<file path="config.mk">
export PLATFORM = ihp-sg13g2
export DESIGN_NAME = calc_display_driver
export DESIGN_NICKNAME = d
export VERILOG_FILES = /design/src/rtl/calc_display_driver.sv
export SDC_FILE = /design/constraint.sdc
export NUM_CORES = 1
export LEC_CHECK = 0
export CAP_MARGIN = 30
export CORE_ASPECT_RATIO = 1.5
export CORE_MARGIN = 35
export CORE_UTILIZATION = 35
export DETAILED_ROUTE_END_ITERATION = 16
export DONT_BUFFER_PORTS = 1
export GPL_ROUTABILITY_DRIVEN = 0
export SLEW_MARGIN = 30
export SYNTH_ARGS = -nofsm -noshare
export SYNTH_HDL_FRONTEND = slang
export SYNTH_SLANG_ARGS = --single-unit
</file>
<file path="constraint.sdc">
create_clock -name clk -period 1.33 [get_ports clk]
set_input_delay 0.1995 -clock clk [delete_from_list [all_inputs] [get_ports clk]]
set_output_delay 0.1995 -clock clk [all_outputs]
set_load 0.1 [all_outputs]
</file>
<file path="src/rtl/calc_display_driver.sv">
// Shift-add-3 BCD converter for the calculator result plus a 4-digit multiplexed 7-segment scanner.
// Optional build macro LEADING_ZERO_BLANK_EN blanks leading zeros on the hundreds/tens digits.
module calc_display_driver #(
  parameter int SCAN_DIV = 100000
) (
  input  logic        clk,
  input  logic        rst_n,
  input  logic [7:0]  calc_out,
  input  logic        op_mul,
  output logic        busy,
  output logic        bcd_valid,
  output logic [11:0] bcd_out,
  output logic [3:0]  an,
  output logic [6:0]  seg,
  output logic        dp
);

  localparam int PW = $clog2(SCAN_DIV);
  localparam logic [PW-1:0] PRESC_MAX = PW'(SCAN_DIV - 1);
  localparam logic [6:0] SEG_BLANK = 7'b1111111;
  localparam logic [6:0] SEG_E     = 7'b0000110;

  typedef enum logic [1:0] {IDLE = 2'd0, SHIFT = 2'd1, DONE = 2'd2} state_t;

  state_t        state;
  logic [8:0]    in_q;
  logic          in_q_valid;
  logic [8:0]    snap;
  logic          start_pending;
  logic [19:0]   sh;
  logic [2:0]    iter;
  logic          ovf_snap;
  logic          ovf_q;
  logic [7:0]    value;
  logic          ovf_in;
  logic          change;
  logic [PW-1:0] presc;
  logic [1:0]    idx;
  logic [6:0]    digit_seg;

  function automatic logic [19:0] dabble_step(input logic [19:0] s);
    logic [19:0] t;
    t = s;
    for (int k = 0; k < 3; k++) begin
      if (t[8 + 4*k +: 4] >= 4'd5) t[8 + 4*k +: 4] = t[8 + 4*k +: 4] + 4'd3;
      else                         t[8 + 4*k +: 4] = t[8 + 4*k +: 4];
    end
    return {t[18:0], 1'b0};
  endfunction

  function automatic logic [6:0] glyph(input logic [3:0] d);
    case (d)
      4'd0:    glyph = 7'b1000000;
      4'd1:    glyph = 7'b1111001;
      4'd2:    glyph = 7'b0100100;
      4'd3:    glyph = 7'b0110000;
      4'd4:    glyph = 7'b0011001;
      4'd5:    glyph = 7'b0010010;
      4'd6:    glyph = 7'b0000010;
      4'd7:    glyph = 7'b1111000;
      4'd8:    glyph = 7'b0000000;
      4'd9:    glyph = 7'b0010000;
      default: glyph = SEG_BLANK;
    endcase
  endfunction

  // Add/sub results carry the overflow flag in bit 7 and only 5 magnitude bits.
  always_comb begin
    if (in_q[8]) value = in_q[7:0];
    else         value = {3'b000, in_q[4:0]};
  end

  assign ovf_in = ~in_q[8] & in_q[7];
  assign change = (in_q != snap);

  // Input stage: one register of the raw {op_mul, calc_out} pair.
  always_ff @(posedge clk or negedge rst_n) begin
    if (!rst_n) begin
      in_q       <= 9'd0;
      in_q_valid <= 1'b0;
    end else begin
      in_q       <= {op_mul, calc_out};
      in_q_valid <= 1'b1;
    end
  end

  // Conversion FSM; in_q_valid keeps the post-reset forced start from using a stale in_q.
  always_ff @(posedge clk or negedge rst_n) begin
    if (!rst_n) begin
      state         <= IDLE;
      snap          <= 9'd0;
      start_pending <= 1'b1;
      sh            <= 20'd0;
      iter          <= 3'd0;
      ovf_snap      <= 1'b0;
      ovf_q         <= 1'b0;
      busy          <= 1'b0;
      bcd_valid     <= 1'b0;
      bcd_out       <= 12'd0;
    end else begin
      bcd_valid <= 1'b0;
      case (state)
        IDLE: begin
          if (in_q_valid && (start_pending || change)) begin
            snap          <= in_q;
            ovf_snap      <= ovf_in;
            sh            <= {12'd0, value};
            iter          <= 3'd0;
            start_pending <= 1'b0;
            busy          <= 1'b1;
            state         <= SHIFT;
          end else begin
            busy <= 1'b0;
          end
        end
        SHIFT: begin
          sh   <= dabble_step(sh);
          iter <= iter + 3'd1;
          if (iter == 3'd7) state <= DONE;
          else              state <= SHIFT;
        end
        DONE: begin
          bcd_out   <= sh[19:8];
          ovf_q     <= ovf_snap;
          bcd_valid <= 1'b1;
          busy      <= change;
          state     <= IDLE;
        end
        default: begin
          busy  <= 1'b0;
          state <= IDLE;
        end
      endcase
    end
  end

  // Glyph for the digit currently selected by the scan index.
  always_comb begin
    digit_seg = SEG_BLANK;
    case (idx)
      2'd0: digit_seg = glyph(bcd_out[3:0]);
      2'd1: begin
`ifdef LEADING_ZERO_BLANK_EN
        if (bcd_out[11:4] == 8'd0) digit_seg = SEG_BLANK;
        else                       digit_seg = glyph(bcd_out[7:4]);
`else
        digit_seg = glyph(bcd_out[7:4]);
`endif
      end
      2'd2: begin
`ifdef LEADING_ZERO_BLANK_EN
        if (bcd_out[11:8] == 4'd0) digit_seg = SEG_BLANK;
        else                       digit_seg = glyph(bcd_out[11:8]);
`else
        digit_seg = glyph(bcd_out[11:8]);
`endif
      end
      2'd3: begin
        if (ovf_q) digit_seg = SEG_E;
        else       digit_seg = SEG_BLANK;
      end
      default: digit_seg = SEG_BLANK;
    endcase
  end

  // Display scanner; an and seg are registered together so they switch on the same edge.
  always_ff @(posedge clk or negedge rst_n) begin
    if (!rst_n) begin
      presc <= '0;
      idx   <= 2'd0;
      an    <= 4'b1111;
      seg   <= SEG_BLANK;
      dp    <= 1'b1;
    end else begin
      if (presc == PRESC_MAX) begin
        presc <= '0;
        idx   <= idx + 2'd1;
      end else begin
        presc <= presc + {{(PW-1){1'b0}}, 1'b1};
        idx   <= idx;
      end
      an  <= ~(4'b0001 << idx);
      seg <= digit_seg;
      dp  <= 1'b1;
    end
  end

endmodule
</file>
<file path="ihp-sg13g2_excerpts/config.mk">
# Excerpt of ihp-sg13g2/config.mk
# The design's config.mk overrides what is set with ?=.
export DONT_USE_CELLS += \
sg13g2_lgcp_1 \
sg13g2_sighold \
sg13g2_slgcp_1 \
sg13g2_dfrbp_2
export IO_PLACER_V ?= Metal2
export IO_PLACER_H ?= Metal3
export CORE_MARGIN ?= 17.5
export PLACE_DENSITY ?= 0.65
export MIN_ROUTING_LAYER    ?= Metal2
export MAX_ROUTING_LAYER    ?= Metal5
</file>
<file path="ihp-sg13g2_excerpts/tech.lef">
# Excerpt of ihp-sg13g2/lef/sg13g2_tech.lef
LAYER Metal1
  TYPE ROUTING ;
  DIRECTION HORIZONTAL ;
  PITCH 0.42 ;
  WIDTH 0.16 ;
END Metal1
LAYER Metal2
  TYPE ROUTING ;
  DIRECTION VERTICAL ;
  PITCH 0.48 ;
  WIDTH 0.20 ;
END Metal2
LAYER Metal3
  TYPE ROUTING ;
  DIRECTION HORIZONTAL ;
  PITCH 0.42 ;
  WIDTH 0.20 ;
END Metal3
LAYER Metal4
  TYPE ROUTING ;
  DIRECTION VERTICAL ;
  PITCH 0.48 ;
  WIDTH 0.20 ;
END Metal4
LAYER Metal5
  TYPE ROUTING ;
  DIRECTION HORIZONTAL ;
  PITCH 0.42 ;
  WIDTH 0.20 ;
END Metal5
# Excerpt of ihp-sg13g2/lef/sg13g2_stdcell.lef
SITE CoreSite
  CLASS CORE ;
  SIZE 0.48 BY 3.78 ;
END CoreSite
</file>
<file path="ihp-sg13g2_excerpts/setRC.tcl">
# Excerpt of ihp-sg13g2/setRC.tcl
# Resistance in kohm and capacitance in pF, per um of wire. Final timing uses extracted values instead.
set_layer_rc -layer Metal2 -resistance 2.53519E-03 -capacitance 1.69121E-04
set_layer_rc -layer Metal3 -resistance 1.54329E-03 -capacitance 1.82832E-04
set_layer_rc -layer Metal4 -resistance 6.31424E-04 -capacitance 1.66454E-04
set_layer_rc -layer Metal5 -resistance 6.84051E-04 -capacitance 8.57431E-05
set_wire_rc -signal -resistance 2.07259E-03 -capacitance 1.73072E-04
set_wire_rc -clock -resistance 2.48603E-03 -capacitance 1.44812E-04
</file>
<file path="ihp-sg13g2_excerpts/cells.lib">
/* Parts of the Liberty data used for synthesis and timing (excerpt, values as in the source).
   Cells: for some kinds of gate, the type with the most instances after synthesis (run 1). Some
   cells of the worst setup path after synthesis (run 1) are included. Delay tables are given for
   some arcs of that path, cut to the rows and columns near its slews and loads. Of an arc's
   conditions, only those that set its delay on the path are kept. Other cells, attributes and
   tables are omitted. */
/* ihp-sg13g2/lib/sg13g2_stdcell_typ_1p20V_25C.lib */
library (sg13g2_stdcell_typ_1p20V_25C) {
  delay_model : table_lookup;
  capacitive_load_unit (1,pf);
  leakage_power_unit : "1pW";
  time_unit : "1ns";
  voltage_unit : "1V";
  nom_temperature : 25;
  nom_voltage : 1.2;
  operating_conditions (sg13g2_stdcell_typ_1p20V_25C) {
    process : 1;
    temperature : 25;
    voltage : 1.2;
  }
  lu_table_template (TIMING_DELAY_7x7ds1) {
    variable_1 : input_net_transition;
    variable_2 : total_output_net_capacitance;
  }
  cell (sg13g2_a221oi_1) {
    area : 14.5152;
    pin (Y) {
      direction : "output";
      function : "!((A1*A2)+(B1*B2)+C1)";
      timing () {
        related_pin : "A2";
        timing_sense : negative_unate;
        timing_type : combinational;
        when : "(A1 * !B1 * !B2 * !C1)";
        cell_fall (TIMING_DELAY_7x7ds1) {
          index_1 ("0.0186, 0.0966");
          index_2 ("0.001, 0.0234");
          values ( \
            "0.0552026, 0.155315", \
            "0.0883934, 0.192661" \
          );
        }
      }
    }
    pin (A1) {
      direction : "input";
      capacitance : 0.00296655;
    }
    pin (A2) {
      direction : "input";
      capacitance : 0.00300247;
    }
    pin (B1) {
      direction : "input";
      capacitance : 0.00292453;
    }
    pin (B2) {
      direction : "input";
      capacitance : 0.00302059;
    }
    pin (C1) {
      direction : "input";
      capacitance : 0.0028559;
    }
  }
  cell (sg13g2_dfrbpq_1) {
    area : 48.9888;
    cell_leakage_power : 510.516;
    pin (Q) {
      direction : "output";
      function : "IQ";
      timing () {
        related_pin : "CLK";
        timing_sense : non_unate;
        timing_type : rising_edge;
        cell_rise (TIMING_DELAY_7x7ds1) {
          index_1 ("0.0186, 0.0966");
          index_2 ("0.0648, 0.108, 0.18");
          values ( \
            "0.336742, 0.456284, 0.655461", \
            "0.374646, 0.494267, 0.693571" \
          );
        }
      }
    }
    pin (CLK) {
      direction : "input";
      capacitance : 0.00276968;
    }
    pin (D) {
      direction : "input";
      capacitance : 0.00141962;
    }
    pin (RESET_B) {
      direction : "input";
      capacitance : 0.00508666;
    }
    ff (IQ,IQN) {
      clear : "RESET_B'";
      clocked_on : "CLK";
      next_state : "D";
    }
  }
  cell (sg13g2_inv_1) {
    area : 5.4432;
    cell_leakage_power : 63.0032;
    pin (Y) {
      direction : "output";
      function : "!(A)";
    }
    pin (A) {
      direction : "input";
      capacitance : 0.00286745;
    }
  }
  cell (sg13g2_nand2_1) {
    area : 7.2576;
    cell_leakage_power : 81.2456;
    pin (Y) {
      direction : "output";
      function : "!(A*B)";
    }
    pin (A) {
      direction : "input";
      capacitance : 0.00288593;
    }
    pin (B) {
      direction : "input";
      capacitance : 0.00297812;
    }
  }
  cell (sg13g2_nor2_1) {
    area : 7.2576;
    cell_leakage_power : 82.9235;
    pin (Y) {
      direction : "output";
      function : "!(A+B)";
    }
    pin (A) {
      direction : "input";
      capacitance : 0.00304068;
    }
    pin (B) {
      direction : "input";
      capacitance : 0.00291906;
    }
  }
  cell (sg13g2_nor3_1) {
    area : 9.072;
    pin (Y) {
      direction : "output";
      function : "!(A+B+C)";
      timing () {
        related_pin : "A";
        timing_sense : negative_unate;
        timing_type : combinational;
        cell_rise (TIMING_DELAY_7x7ds1) {
          index_1 ("0.0186, 0.0966");
          index_2 ("0.001, 0.0234");
          values ( \
            "0.0767666, 0.275602", \
            "0.10234, 0.302984" \
          );
        }
      }
    }
    pin (A) {
      direction : "input";
      capacitance : 0.00301098;
    }
    pin (B) {
      direction : "input";
      capacitance : 0.00302226;
    }
    pin (C) {
      direction : "input";
      capacitance : 0.00289876;
    }
  }
  cell (sg13g2_o21ai_1) {
    area : 9.072;
    cell_leakage_power : 126.64;
    pin (Y) {
      direction : "output";
      function : "!((A1+A2)*B1)";
      timing () {
        related_pin : "A2";
        timing_sense : negative_unate;
        timing_type : combinational;
        cell_fall (TIMING_DELAY_7x7ds1) {
          index_1 ("0.0186, 0.0966");
          index_2 ("0.001, 0.0234");
          values ( \
            "0.0393224, 0.133673", \
            "0.0625656, 0.168741" \
          );
        }
      }
    }
    pin (A1) {
      direction : "input";
      capacitance : 0.00337155;
    }
    pin (A2) {
      direction : "input";
      capacitance : 0.0033406;
    }
    pin (B1) {
      direction : "input";
      capacitance : 0.00320963;
    }
  }
}
</file>
## Use of the excerpt's cells after synthesis (run 1)

Instances and area:

| cell | count | area (µm²) |
|---|---|---|
| dfrbpq_1 | 91 | 4458.0 |
| nand2_1 | 45 | 326.6 |
| o21ai_1 | 41 | 372.0 |
| inv_1 | 38 | 206.8 |
| nor2_1 | 32 | 232.2 |
| nor3_1 | 14 | 127.0 |
| a221oi_1 | 6 | 87.1 |
| types not in the excerpt (22) | 203 | 2303.8 |
| all cells | 470 | 8113.5 |

## Slew, load and delay along the worst setup path after synthesis (run 1)

OpenSTA, ideal clock, no wires.

| start of the path | value |
|---|---|
| path type | register -> register |
| launch clock arrival | 0.0000 ns |

Arcs:

| cell | pins | edge in and out | input slew (ns) | fanout | output load (pF) | arc delay (ns) |
|---|---|---|---|---|---|---|
| dfrbpq_1 | CLK->Q | rise->rise | 0.0000 | 2 | 0.1023 | 0.4314 |
| buf_1 | A->X | rise->rise | 0.4194 | 9 | 0.0298 | 0.2340 |
| a21o_1 | A2->X | rise->rise | 0.1326 | 1 | 0.0030 | 0.1357 |
| a221oi_1 | A2->Y | rise->fall | 0.0310 | 1 | 0.0028 | 0.0686 |
| a21oi_1 | B1->Y | fall->rise | 0.0678 | 1 | 0.0035 | 0.0771 |
| o21ai_1 | A2->Y | rise->fall | 0.0641 | 2 | 0.0059 | 0.0749 |
| nor3_1 | A->Y | fall->rise | 0.0653 | 1 | 0.0014 | 0.0957 |

| at the end point | value |
|---|---|
| data arrival time | 1.1175 ns |
| required time | 1.2006 ns |
| setup slack | 0.0832 ns |

==> impl_metrics.tcl, run 1 <==
set metrics [dict create \
    synthTopCellsByArea "dfrbpq_1 (55%), mux2_1 (4.9%), o21ai_1 (4.6%)" \
    cts_root_buffer "buf_8" \
    fin_ws_ns 0.08484 \
    overflow 0 \
    drive_gt1_share_pct 6.602 \
    drc 0 \
    start_kind "flop" \
    setup_tns_ns 0 \
    worst_setup_path_end_kind "primary output" \
    route.vias.total 3211 \
    irDropWorstVdd_mv 11.92 \
    drt.antenna.violating_nets 0 \
    dr.max_layer_used "Metal4" \
    drtIter0Drc 147 \
    firstDrtPassIters 4 \
    ys_seq_area_share_pct 54.95 \
    clock_sinks 91 \
    synth-seq-cells 91 \
    cts_buffer_depth 2 \
    worstPathRequired_ns 1.13 \
    yosysTopAreaCellShare_pct 54.95 \
    wl_per_cell_microns 24.92 \
    synth-simple-area-share_pct 16.75 \
    synthMuxAreaShare_pct 4.920 \
    grt_pass1_vias 3307 \
    cap_violations 0 \
    hold_viol 0 \
    syn_avg_cell_area_sq_um 17.26 \
    n_antenna_cell 0 \
    fin_nets 523 \
    port_buffers 0 \
    drv_fanout 1 \
    setup_viol 0 \
    hpwlAfterDp_microns 9494 \
    leakage_nw 887.9 \
    max_slew_margin_pct 81.93 \
    violations "max-fanout violations" \
    cts_tree "done" \
    netlist_area_sq_mm 0.008114 \
    synth_compound_area_share_pct 11.96 \
    post-route-min-period_ns 1.245 \
    final_util_pct 40.76 \
    synthXorXnorAreaFrac_pct 5.367 \
    power.density_mw_per_mm2 1133 \
    clock_skew_ns 0.004743 \
    wl_metal4_microns 398 \
    core-area_sq_mm 0.02247 \
    grt_pass1_wl_microns 20670 \
    synth_comb_area_leader "simple AND/OR/NAND/NOR gates" \
    rsz0062_at_grt "false" \
    crit_path_max_fanout 7 \
    fin_area_sq_mm 0.009159 \
    status "finished with violations" \
    fp.dieH_microns 256.5 \
    antenna_found_initial 0 \
    yosys_warnings 1 \
    place_area_sq_mm 0.008210 \
    final_common_cell "dfrbpq_1" \
    drt-metal2-wl_microns 7175 \
    synthCells 470 \
    numCtsBuffers 17 \
    clk_latency_ns 0.29 \
    slew_violations 0 \
    holdWs_ns 0.02991 \
    hold_path_class "in2async" \
    max_freq_mhz 803.1 \
    syn2layout_area_growth_pct 12.88 \
    metal3_length_microns 5258 \
    die_width_microns 194.3 \
    grt_usage_pct 3.605 \
    boundaryPins 37 \
    start_util_pct 36.11 \
    die-area_sq_mm 0.04984 \
    drt_wl_total_microns 12830 \
    htree_num_levels 4 \
    path_clk_slew_ns 0.03 \
    synth_cell_types 29 \
    final_cell_mix "dfrbpq_1 (91), nand2_1 (45), inv_1 (43), o21ai_1 (41), buf_1 (36)" \
    arrival_ns 1.05 \
    grt_start_max_net_pins 92 \
    taps 0 \
    via_per_inst 6.235 \
    yosys.area.top_type "dfrbpq_1" \
    fin_crit_sh_pct 93.62 \
    place_ws_ns 0.07965 \
    num_rows 48 \
    critPathKind "reg2out" \
    worst_pin_slew_ns 0.4530 \
]
[logic make-up (layout without fill, tap and decap cells)]
group,after synthesis,after routing
AO/OA/AOI/OAI,95,95
XOR/XNOR,30,30
buffers and inverters,74,118
flip-flops,91,91
multiplexers,22,22
other,1,2
AND/OR/NAND/NOR,157,157
[metal layers]
metal | track usage, % | up-vias
Metal1 | - | 1727
Metal2 | 9.376 | 1422
Metal3 | 5.298 | 62
Metal4 | 0.1485 | 0
Metal5 | 0 | -
[synthesized netlist by cell type, drive strengths merged]
| master | count |
|---|---|
| nand4 | 5 |
| or2 | 7 |
| nor3 | 14 |
| buf | 36 |
| nor2 | 32 |
| nor4 | 6 |
| nor2b | 6 |
| inv | 38 |
| and4 | 4 |
| xor2 | 16 |
| nand2b | 15 |
| a21o | 13 |
| o21ai | 41 |
| mux2 | 22 |
| a21oi | 22 |
| tiehi | 1 |
| nand3b | 1 |
| and2 | 11 |
| and3 | 2 |
| dfrbpq | 91 |
| xnor2 | 14 |
| a221oi | 6 |
| a22oi | 13 |
| nand2 | 45 |
| nand3 | 9 |
[area by class of cell]
| class | instances | area, sq um |
|---|---|---|
| Sequential cell | 91 | 4458 |
| Clock buffer | 17 | 749.3 |
| Tie cell | 2 | 14.52 |
| Fill cell | 1353 | 13310 |
| Clock inverter | 5 | 27.22 |
| Multi-Input combinational cell | 304 | 3172 |
| Timing Repair Buffer | 58 | 531.6 |
| Inverter | 38 | 206.8 |
[path summary, 6_finish.rpt]
path,startpoint,endpoint,slack [ns],cells past startpoint
max,bcd_out[6],bcd_out[6],0.08,2
min,rst_n,presc[0],0.03,0
max reg2reg,in_q[6],sh[5],0.13,7
min reg2reg,presc[3],presc[3],0.29,1
max in group asynchronous,rst_n,in_q[3],1.24,0
min in group clk,presc[3],presc[3],0.29,1
[worst max-delay path: stages, from the launching register on]
cell and delay, ns:
dfrbpq_1 0.21, buf_1 0.16, buf_1 0.38
[through the flow]
step	power [mW]	std cells
after floorplan	7.204	471
after global placement	7.720	482
after detailed placement	7.794	482
after CTS	10.45	513
after global routing	10.87	515
final	10.38	515
[repair_timing]
action                                  in CTS  in global routing
setup buffers                                0                  2
hold endpoints to repair                     9                  0
hold buffers                                 9                  0
resized for setup                            0                  2
endpoints found under the setup margin       0                 13
[registers in the layout, summed over array words and instances, names as in the netlist, 2 cells and up]
register,flops
bcd_out,12
state,2
idx,2
sh,20
seg,7
in_q,9
presc,17
snap,9
iter,3
an,4
[where the power goes]
part | total [mW] | switching (mW) | internal, mW
Sequential | 5.04 | 0.389 | 4.65
Clock | 2.61 | 0.798 | 1.81
Combinational | 2.73 | 1.74 | 0.989
Total | 10.4 | 2.93 | 7.45
Power figures use the tool's default switching activity.
==> run 2: changes to the inputs <==
--- a/config.mk
+++ b/config.mk
@@ -8,7 +8,7 @@
 export CAP_MARGIN = 30
 export CORE_ASPECT_RATIO = 1.5
 export CORE_MARGIN = 35
-export CORE_UTILIZATION = 35
+export CORE_UTILIZATION = 40
 export DETAILED_ROUTE_END_ITERATION = 16
 export DONT_BUFFER_PORTS = 1
 export GPL_ROUTABILITY_DRIVEN = 0
==> constraint.sdc (replaced) <==
create_clock -name clk -period 1.16 [get_ports clk]
set_input_delay 0.174 -clock clk [delete_from_list [all_inputs] [get_ports clk]]
set_output_delay 0.174 -clock clk [all_outputs]
set_load 0.1 [all_outputs]
==> run 2 against run 1 <==
Compared with the run above:
- the flow finishes with violations (negative hold slack, max-fanout violations, negative setup slack)
- via count grew 6.9%
- global-route usage increased by 0.57 points
- clock power rose by 21%
- combinational power up 19%
==> impl_metrics.tcl, run 2 (same netlist as run 1, synthesis figures left out) <==
set metrics [dict create \
    hold_path_class "in2async" \
    swShare_pct 28.47 \
    cts_buffer_depth 2 \
    wl_per_cell_microns 24.23 \
    post-route-min-period_ns 1.189 \
    cts_tree "done" \
    fp.dieH_microns 244.4 \
    die-area_sq_mm 0.04554 \
    worst_pin_slew_ns 0.4543 \
    critPathKind "reg2reg" \
    drive_gt1_share_pct 11.19 \
    drv_fanout 1 \
    boundaryPins 37 \
    rsz0062_at_grt "true" \
    drt_wl_total_microns 13420 \
    leakage_nw 697.2 \
    r2r_setup_slack_ns -0.03 \
    taps 0 \
    slew_violations 0 \
    htree_num_levels 4 \
    top_usage_layer "Metal2" \
    drtIter0Drc 184 \
    cts_root_buffer "buf_8" \
    clock_sinks 91 \
    grt_pass1_vias 3403 \
    final_cell_mix "dfrbpq_1 (80), buf_1 (63), nand2_1 (44), inv_1 (43), o21ai_1 (41)" \
    drc 0 \
    multi_input_area_sq_mm 0.003190 \
    clk_latency_ns 0.30 \
    num_rows 45 \
    antenna_found_initial 0 \
    clkPwrFrac_pct 25.7 \
    worstPathRequired_ns 1.34 \
    max_freq_mhz 841.1 \
    grtUsagemetal3_pct 5.786 \
    grt_pass1_wl_microns 21450 \
    start_util_pct 41.07 \
    fin_crit_sh_pct 102.5 \
    holdWs_ns -0.008866 \
    largest_reg_flops 20 \
    worst_setup_path_end_kind "flop" \
    setup_viol 21 \
    cap_violations 0 \
    violations "negative hold slack, max-fanout violations, negative setup slack" \
    syn2layout_area_growth_pct 18.00 \
    die_width_microns 186.3 \
    route.vias.total 3432 \
    path_clk_slew_ns 0.03 \
    p_switching_mw 3.485 \
    internal_power_mw 8.755 \
    combPwrFrac_pct 26.5 \
    register_area_sq_mm 0.004478 \
    nFillCells 1129 \
    fin_nets 552 \
    overflow 0 \
    crit_path_max_fanout 7 \
    reg.largest.list "sh: 20 flops, presc: 17 flops, bcd_out: 12 flops" \
    power.density_mw_per_mm2 1278 \
    core-area_sq_mm 0.01976 \
    fin_ws_ns -0.02898 \
    numCtsBuffers 17 \
    reg2reg_depth 6 \
    hold_viol 4 \
    grt_usage_pct 4.175 \
    n_antenna_cell 0 \
    max_slew_margin_pct 81.88 \
    irDropWorstVdd_mv 26.25 \
    cp-startpoint "snap[4]" \
    grt_start_max_net_pins 92 \
    r2r-start "snap[4]" \
    status "finished with violations" \
    regMostFlops "sh" \
    r2r_end "sh[14]" \
    p_seq_share_pct 47.8 \
    arrival_ns 1.37 \
    start_kind "flop" \
    port_buffers 0 \
    firstDrtPassIters 4 \
    use_metal4_pct 0.1656 \
    drt.antenna.violating_nets 0 \
    via_per_inst 6.195 \
    hpwlAfterDp_microns 9713 \
    finalPower_mw 12.24 \
    clock_skew_ns 0.01151 \
    place_ws_ns -0.1073 \
    grt_use_metal2_pct 11.36 \
    setup_tns_ns -0.4155 \
    final_common_cell "dfrbpq_1" \
]
-- run 2: changes by cell type in the layout (fill, tap and decap cells not counted), sizes merged --
cell,previous run,this run
buf,66,105
-- run 2: cell type report --
type | instances | share of cell area (%)
Timing Repair Buffer | 87 | 8.736
Sequential cell | 91 | 46.77
Multi-Input combinational cell | 304 | 33.31
Clock buffer | 27 | 8.584
Clock inverter | 5 | 0.2843
Inverter | 38 | 2.160
Tie cell | 2 | 0.1516
-- run 2: routing by layer --
metal	wire [microns]	up-vias
Metal1	-	1783
Metal2	7529	1546
Metal3	5305	103
Metal4	586	0
Metal5	0	-
-- run 2: power by group through the flow --
stage	Sequential, mW	Clock, mW	Combinational [mW]
floorplan	6.16	0	2.13
global placement	5.86	0	3.09
detailed placement	5.88	0	3.16
CTS	5.85	3.22	3.22
global route	5.93	3.33	3.54
finish	5.85	3.15	3.24
-- run 2: critical path: stages, from the launching register on --
cell and delay (ns):
dfrbpq_1 0.18, xor2_1 0.11, nor4_2 0.18, nand4_1 0.17, buf_1 0.12, a21oi_2 0.15, a21o_1 0.15
-- run 2: worst max-delay path by stage --
stage,endpoint,slack (ns)
finish,sh[14],-0.03
global route,sh[14],-0.15
CTS,sh[14],-0.05
detailed placement,sh[14],-0.11
global placement,iter[2],-0.05
floorplan,seg[3],-0.01
-- run 2: through the flow --
stage	area, sq um	hold WS, ns	std cells	utilization (%)
detailed placement	8461	0.2066	508	42.82
floorplan	8147	0.2062	471	-
global placement	8461	0.2066	508	42.82
finish	9575	-0.008866	554	48.46
global route	9575	0.03858	554	48.46
CTS	9526	0.05465	554	48.21
-- run 2: repair_timing --
item / in CTS / in global routing
resized for setup: 6 / 10
hold buffers: 9 / 0
pin swaps: 9 / 4
endpoints found under the setup margin: 22 / 41
setup buffers: 5 / 2
hold endpoints to repair: 9 / 0
==> run 3: changes to the inputs <==
--- a/config.mk
+++ b/config.mk
@@ -6,12 +6,15 @@
 export NUM_CORES = 1
 export LEC_CHECK = 0
 export CAP_MARGIN = 30
+export CELL_PAD_IN_SITES_DETAIL_PLACEMENT = 1
+export CELL_PAD_IN_SITES_GLOBAL_PLACEMENT = 2
 export CORE_ASPECT_RATIO = 1.5
 export CORE_MARGIN = 35
 export CORE_UTILIZATION = 40
 export DETAILED_ROUTE_END_ITERATION = 16
 export DONT_BUFFER_PORTS = 1
 export GPL_ROUTABILITY_DRIVEN = 0
+export PLACE_DENSITY_LB_ADDON = 0.1
 export SLEW_MARGIN = 30
 export SYNTH_ARGS = -nofsm -noshare
 export SYNTH_HDL_FRONTEND = slang
==> run 3 against run 2 <==
Compared with the run above:
- the flow still finishes with violations (negative hold slack, max-fanout violations, negative setup slack)
- worst hold slack better by 0.00055 ns
- sequential cell count did not move
- final area is 1.1% higher
- combinational power increased by 3%
- maximum frequency down 1.7%
- sequential share of layout area shrank 0.42 points
- global-route usage rose by 0.22 points
- critical path depth up 1
- first-iteration DRC count down 27%
- die area stayed put
==> impl_metrics.tcl, run 3 (same netlist as run 1, synthesis figures left out) <==
set metrics [dict create \
    rsz0062_at_grt "true" \
    overflow 0 \
    antenna_found_initial 0 \
    metal3_length_microns 5661 \
    r2r_setup_slack_ns -0.05 \
    p_seq_share_pct 47.3 \
    slowest_stage "nor4_2" \
    grt_start_max_net_pins 92 \
    path_clk_slew_ns 0.03 \
    numCtsBuffers 17 \
    leakage_nw 647.2 \
    fin_cells 560 \
    arrival_ns 1.38 \
    hold_viol 10 \
    drive_gt1_share_pct 13.04 \
    n_antenna_cell 0 \
    die_width_microns 186.3 \
    final_common_cell "dfrbpq_1" \
    max_slew_margin_pct 82.73 \
    cts_root_buffer "buf_8" \
    critPathKind "reg2reg" \
    combPwrFrac_pct 27.0 \
    swShare_pct 28.24 \
    final_cell_mix "dfrbpq_1 (76), buf_1 (61), nand2_1 (44), inv_1 (43), o21ai_1 (41)" \
    wl_per_cell_microns 25.87 \
    power.density_mw_per_mm2 1272 \
    reg2reg_depth 7 \
    route.vias.total 3300 \
    boundaryPins 37 \
    violations "negative hold slack, max-fanout violations, negative setup slack" \
    fp.dieH_microns 244.4 \
    core-area_sq_mm 0.01976 \
    worst_setup_path_end_kind "flop" \
    syn2layout_area_growth_pct 19.28 \
    hold_path_class "in2async" \
    die-area_sq_mm 0.04554 \
    max_freq_mhz 826.9 \
    grt_pass1_wl_microns 22900 \
    clock_sinks 91 \
    r2r-start "in_q[7]" \
    start_util_pct 41.07 \
    irDropWorstVdd_mv 12.77 \
    reg.largest.list "sh: 20 flops, presc: 17 flops, bcd_out: 12 flops" \
    p_switching_mw 3.477 \
    cpPeakStageDelay_ns 0.20 \
    dp.cells 513 \
    clk_latency_ns 0.29 \
    start_kind "flop" \
    cts_tree "done" \
    worstPathRequired_ns 1.34 \
    drt_wl_total_microns 14490 \
    nFillCells 1285 \
    regMostFlops "sh" \
    fin_nets 558 \
    drtIter0Drc 135 \
    setup_viol 31 \
    drc 0 \
    grt_usage_pct 4.398 \
    status "finished with violations" \
    clkPwrFrac_pct 25.6 \
    htree_num_levels 4 \
    cts_buffer_depth 2 \
    wl_metal4_microns 113 \
    grt_pass1_vias 3582 \
    crit_chain "xor2_1 -> nor4_2 -> nand4_1 -> buf_1 -> nand2_2 -> buf_2 -> mux2_1" \
    num_rows 45 \
    drt-metal2-wl_microns 8712 \
    taps 0 \
    slew_violations 0 \
    internal_power_mw 8.832 \
    crit_path_max_fanout 3 \
    firstDrtPassIters 4 \
    holdWs_ns -0.008312 \
    fin_crit_sh_pct 104.3 \
    largest_reg_flops 20 \
    drv_fanout 2 \
    port_buffers 0 \
    drt.antenna.violating_nets 0 \
    via_per_inst 5.893 \
    cap_violations 0 \
    post-route-min-period_ns 1.209 \
    path_buf_inv 2 \
    fin_ws_ns -0.04931 \
    cp_top_family "simple AND/OR/NAND/NOR gates" \
    clock_skew_ns 0.002935 \
    hpwlAfterDp_microns 10590 \
    worst_pin_slew_ns 0.4331 \
    r2r_end "snap[2]" \
]
## run 3: cell types whose count changed in the layout (fill, tap and decap cells not counted), sizes merged
cell         previous run  this run
buf                   105       110
dlygate4sd3             9        10
## run 3: repair_timing
action                                  4_1_cts  5_1_grt
resized for setup                             6       12
pin swaps                                    25        8
hold buffers                                  9        1
hold endpoints to repair                      9       11
setup buffers                                 3        3
endpoints found under the setup margin       34       39
## run 3: power groups by stage
stage	clock [mW]	combinational [mW]	sequential, mW
final	3.16	3.33	5.82
after global placement	0	3.24	5.85
after CTS	3.24	3.35	5.83
after global routing	3.37	3.64	5.90
after floorplan	0	2.13	6.16
after detailed placement	0	3.30	5.86
## run 3: area by class of cell
cell class                 count  area (sq um)  share of cell area [%]
sequential                    91          4485                   46.34
inverter                      38         206.8                   2.137
clock buffer                  27         821.9                   8.493
multi-input combinational    304          3186                   32.92
timing repair buffer          93         936.2                   9.674
tie                            2         14.52                  0.1500
clock inverter                 5         27.22                  0.2812
## run 3: worst max-delay path by stage
stage	slack [ns]	cells after the start	end	from
floorplan	-0.01	6	seg[3]	bcd_out[3]
global placement	-0.07	6	iter[1]	in_q[4]
detailed placement	-0.14	6	iter[2]	in_q[4]
CTS	-0.06	7	sh[17]	in_q[6]
global route	-0.11	7	snap[2]	in_q[7]
finish	-0.05	7	snap[2]	in_q[7]
## run 3: routing by layer
layer	track usage (%)	part of all wire [%]	up-vias
Metal1	-	-	1806
Metal2	12.12	60	1478
Metal3	6.110	39	16
Metal4	0	0.78	0
Metal5	0	0	-
## run 3: stage by stage
step / area, sq um / power, mW / util (%) / setup slack (ns) / TNS (ns)
2_1_floorplan: 8147 / 8.289 / - / -0.01447 / -0.01447
3_3_place_gp: 8546 / 9.088 / 43.25 / -0.06724 / -0.5986
3_5_place_dp: 8546 / 9.160 / 43.25 / -0.1424 / -2.475
4_1_cts: 9604 / 12.42 / 48.60 / -0.05983 / -1.205
5_1_grt: 9678 / 12.92 / 48.98 / -0.1133 / -3.055
6_report: 9678 / 12.31 / 48.98 / -0.04931 / -0.6746
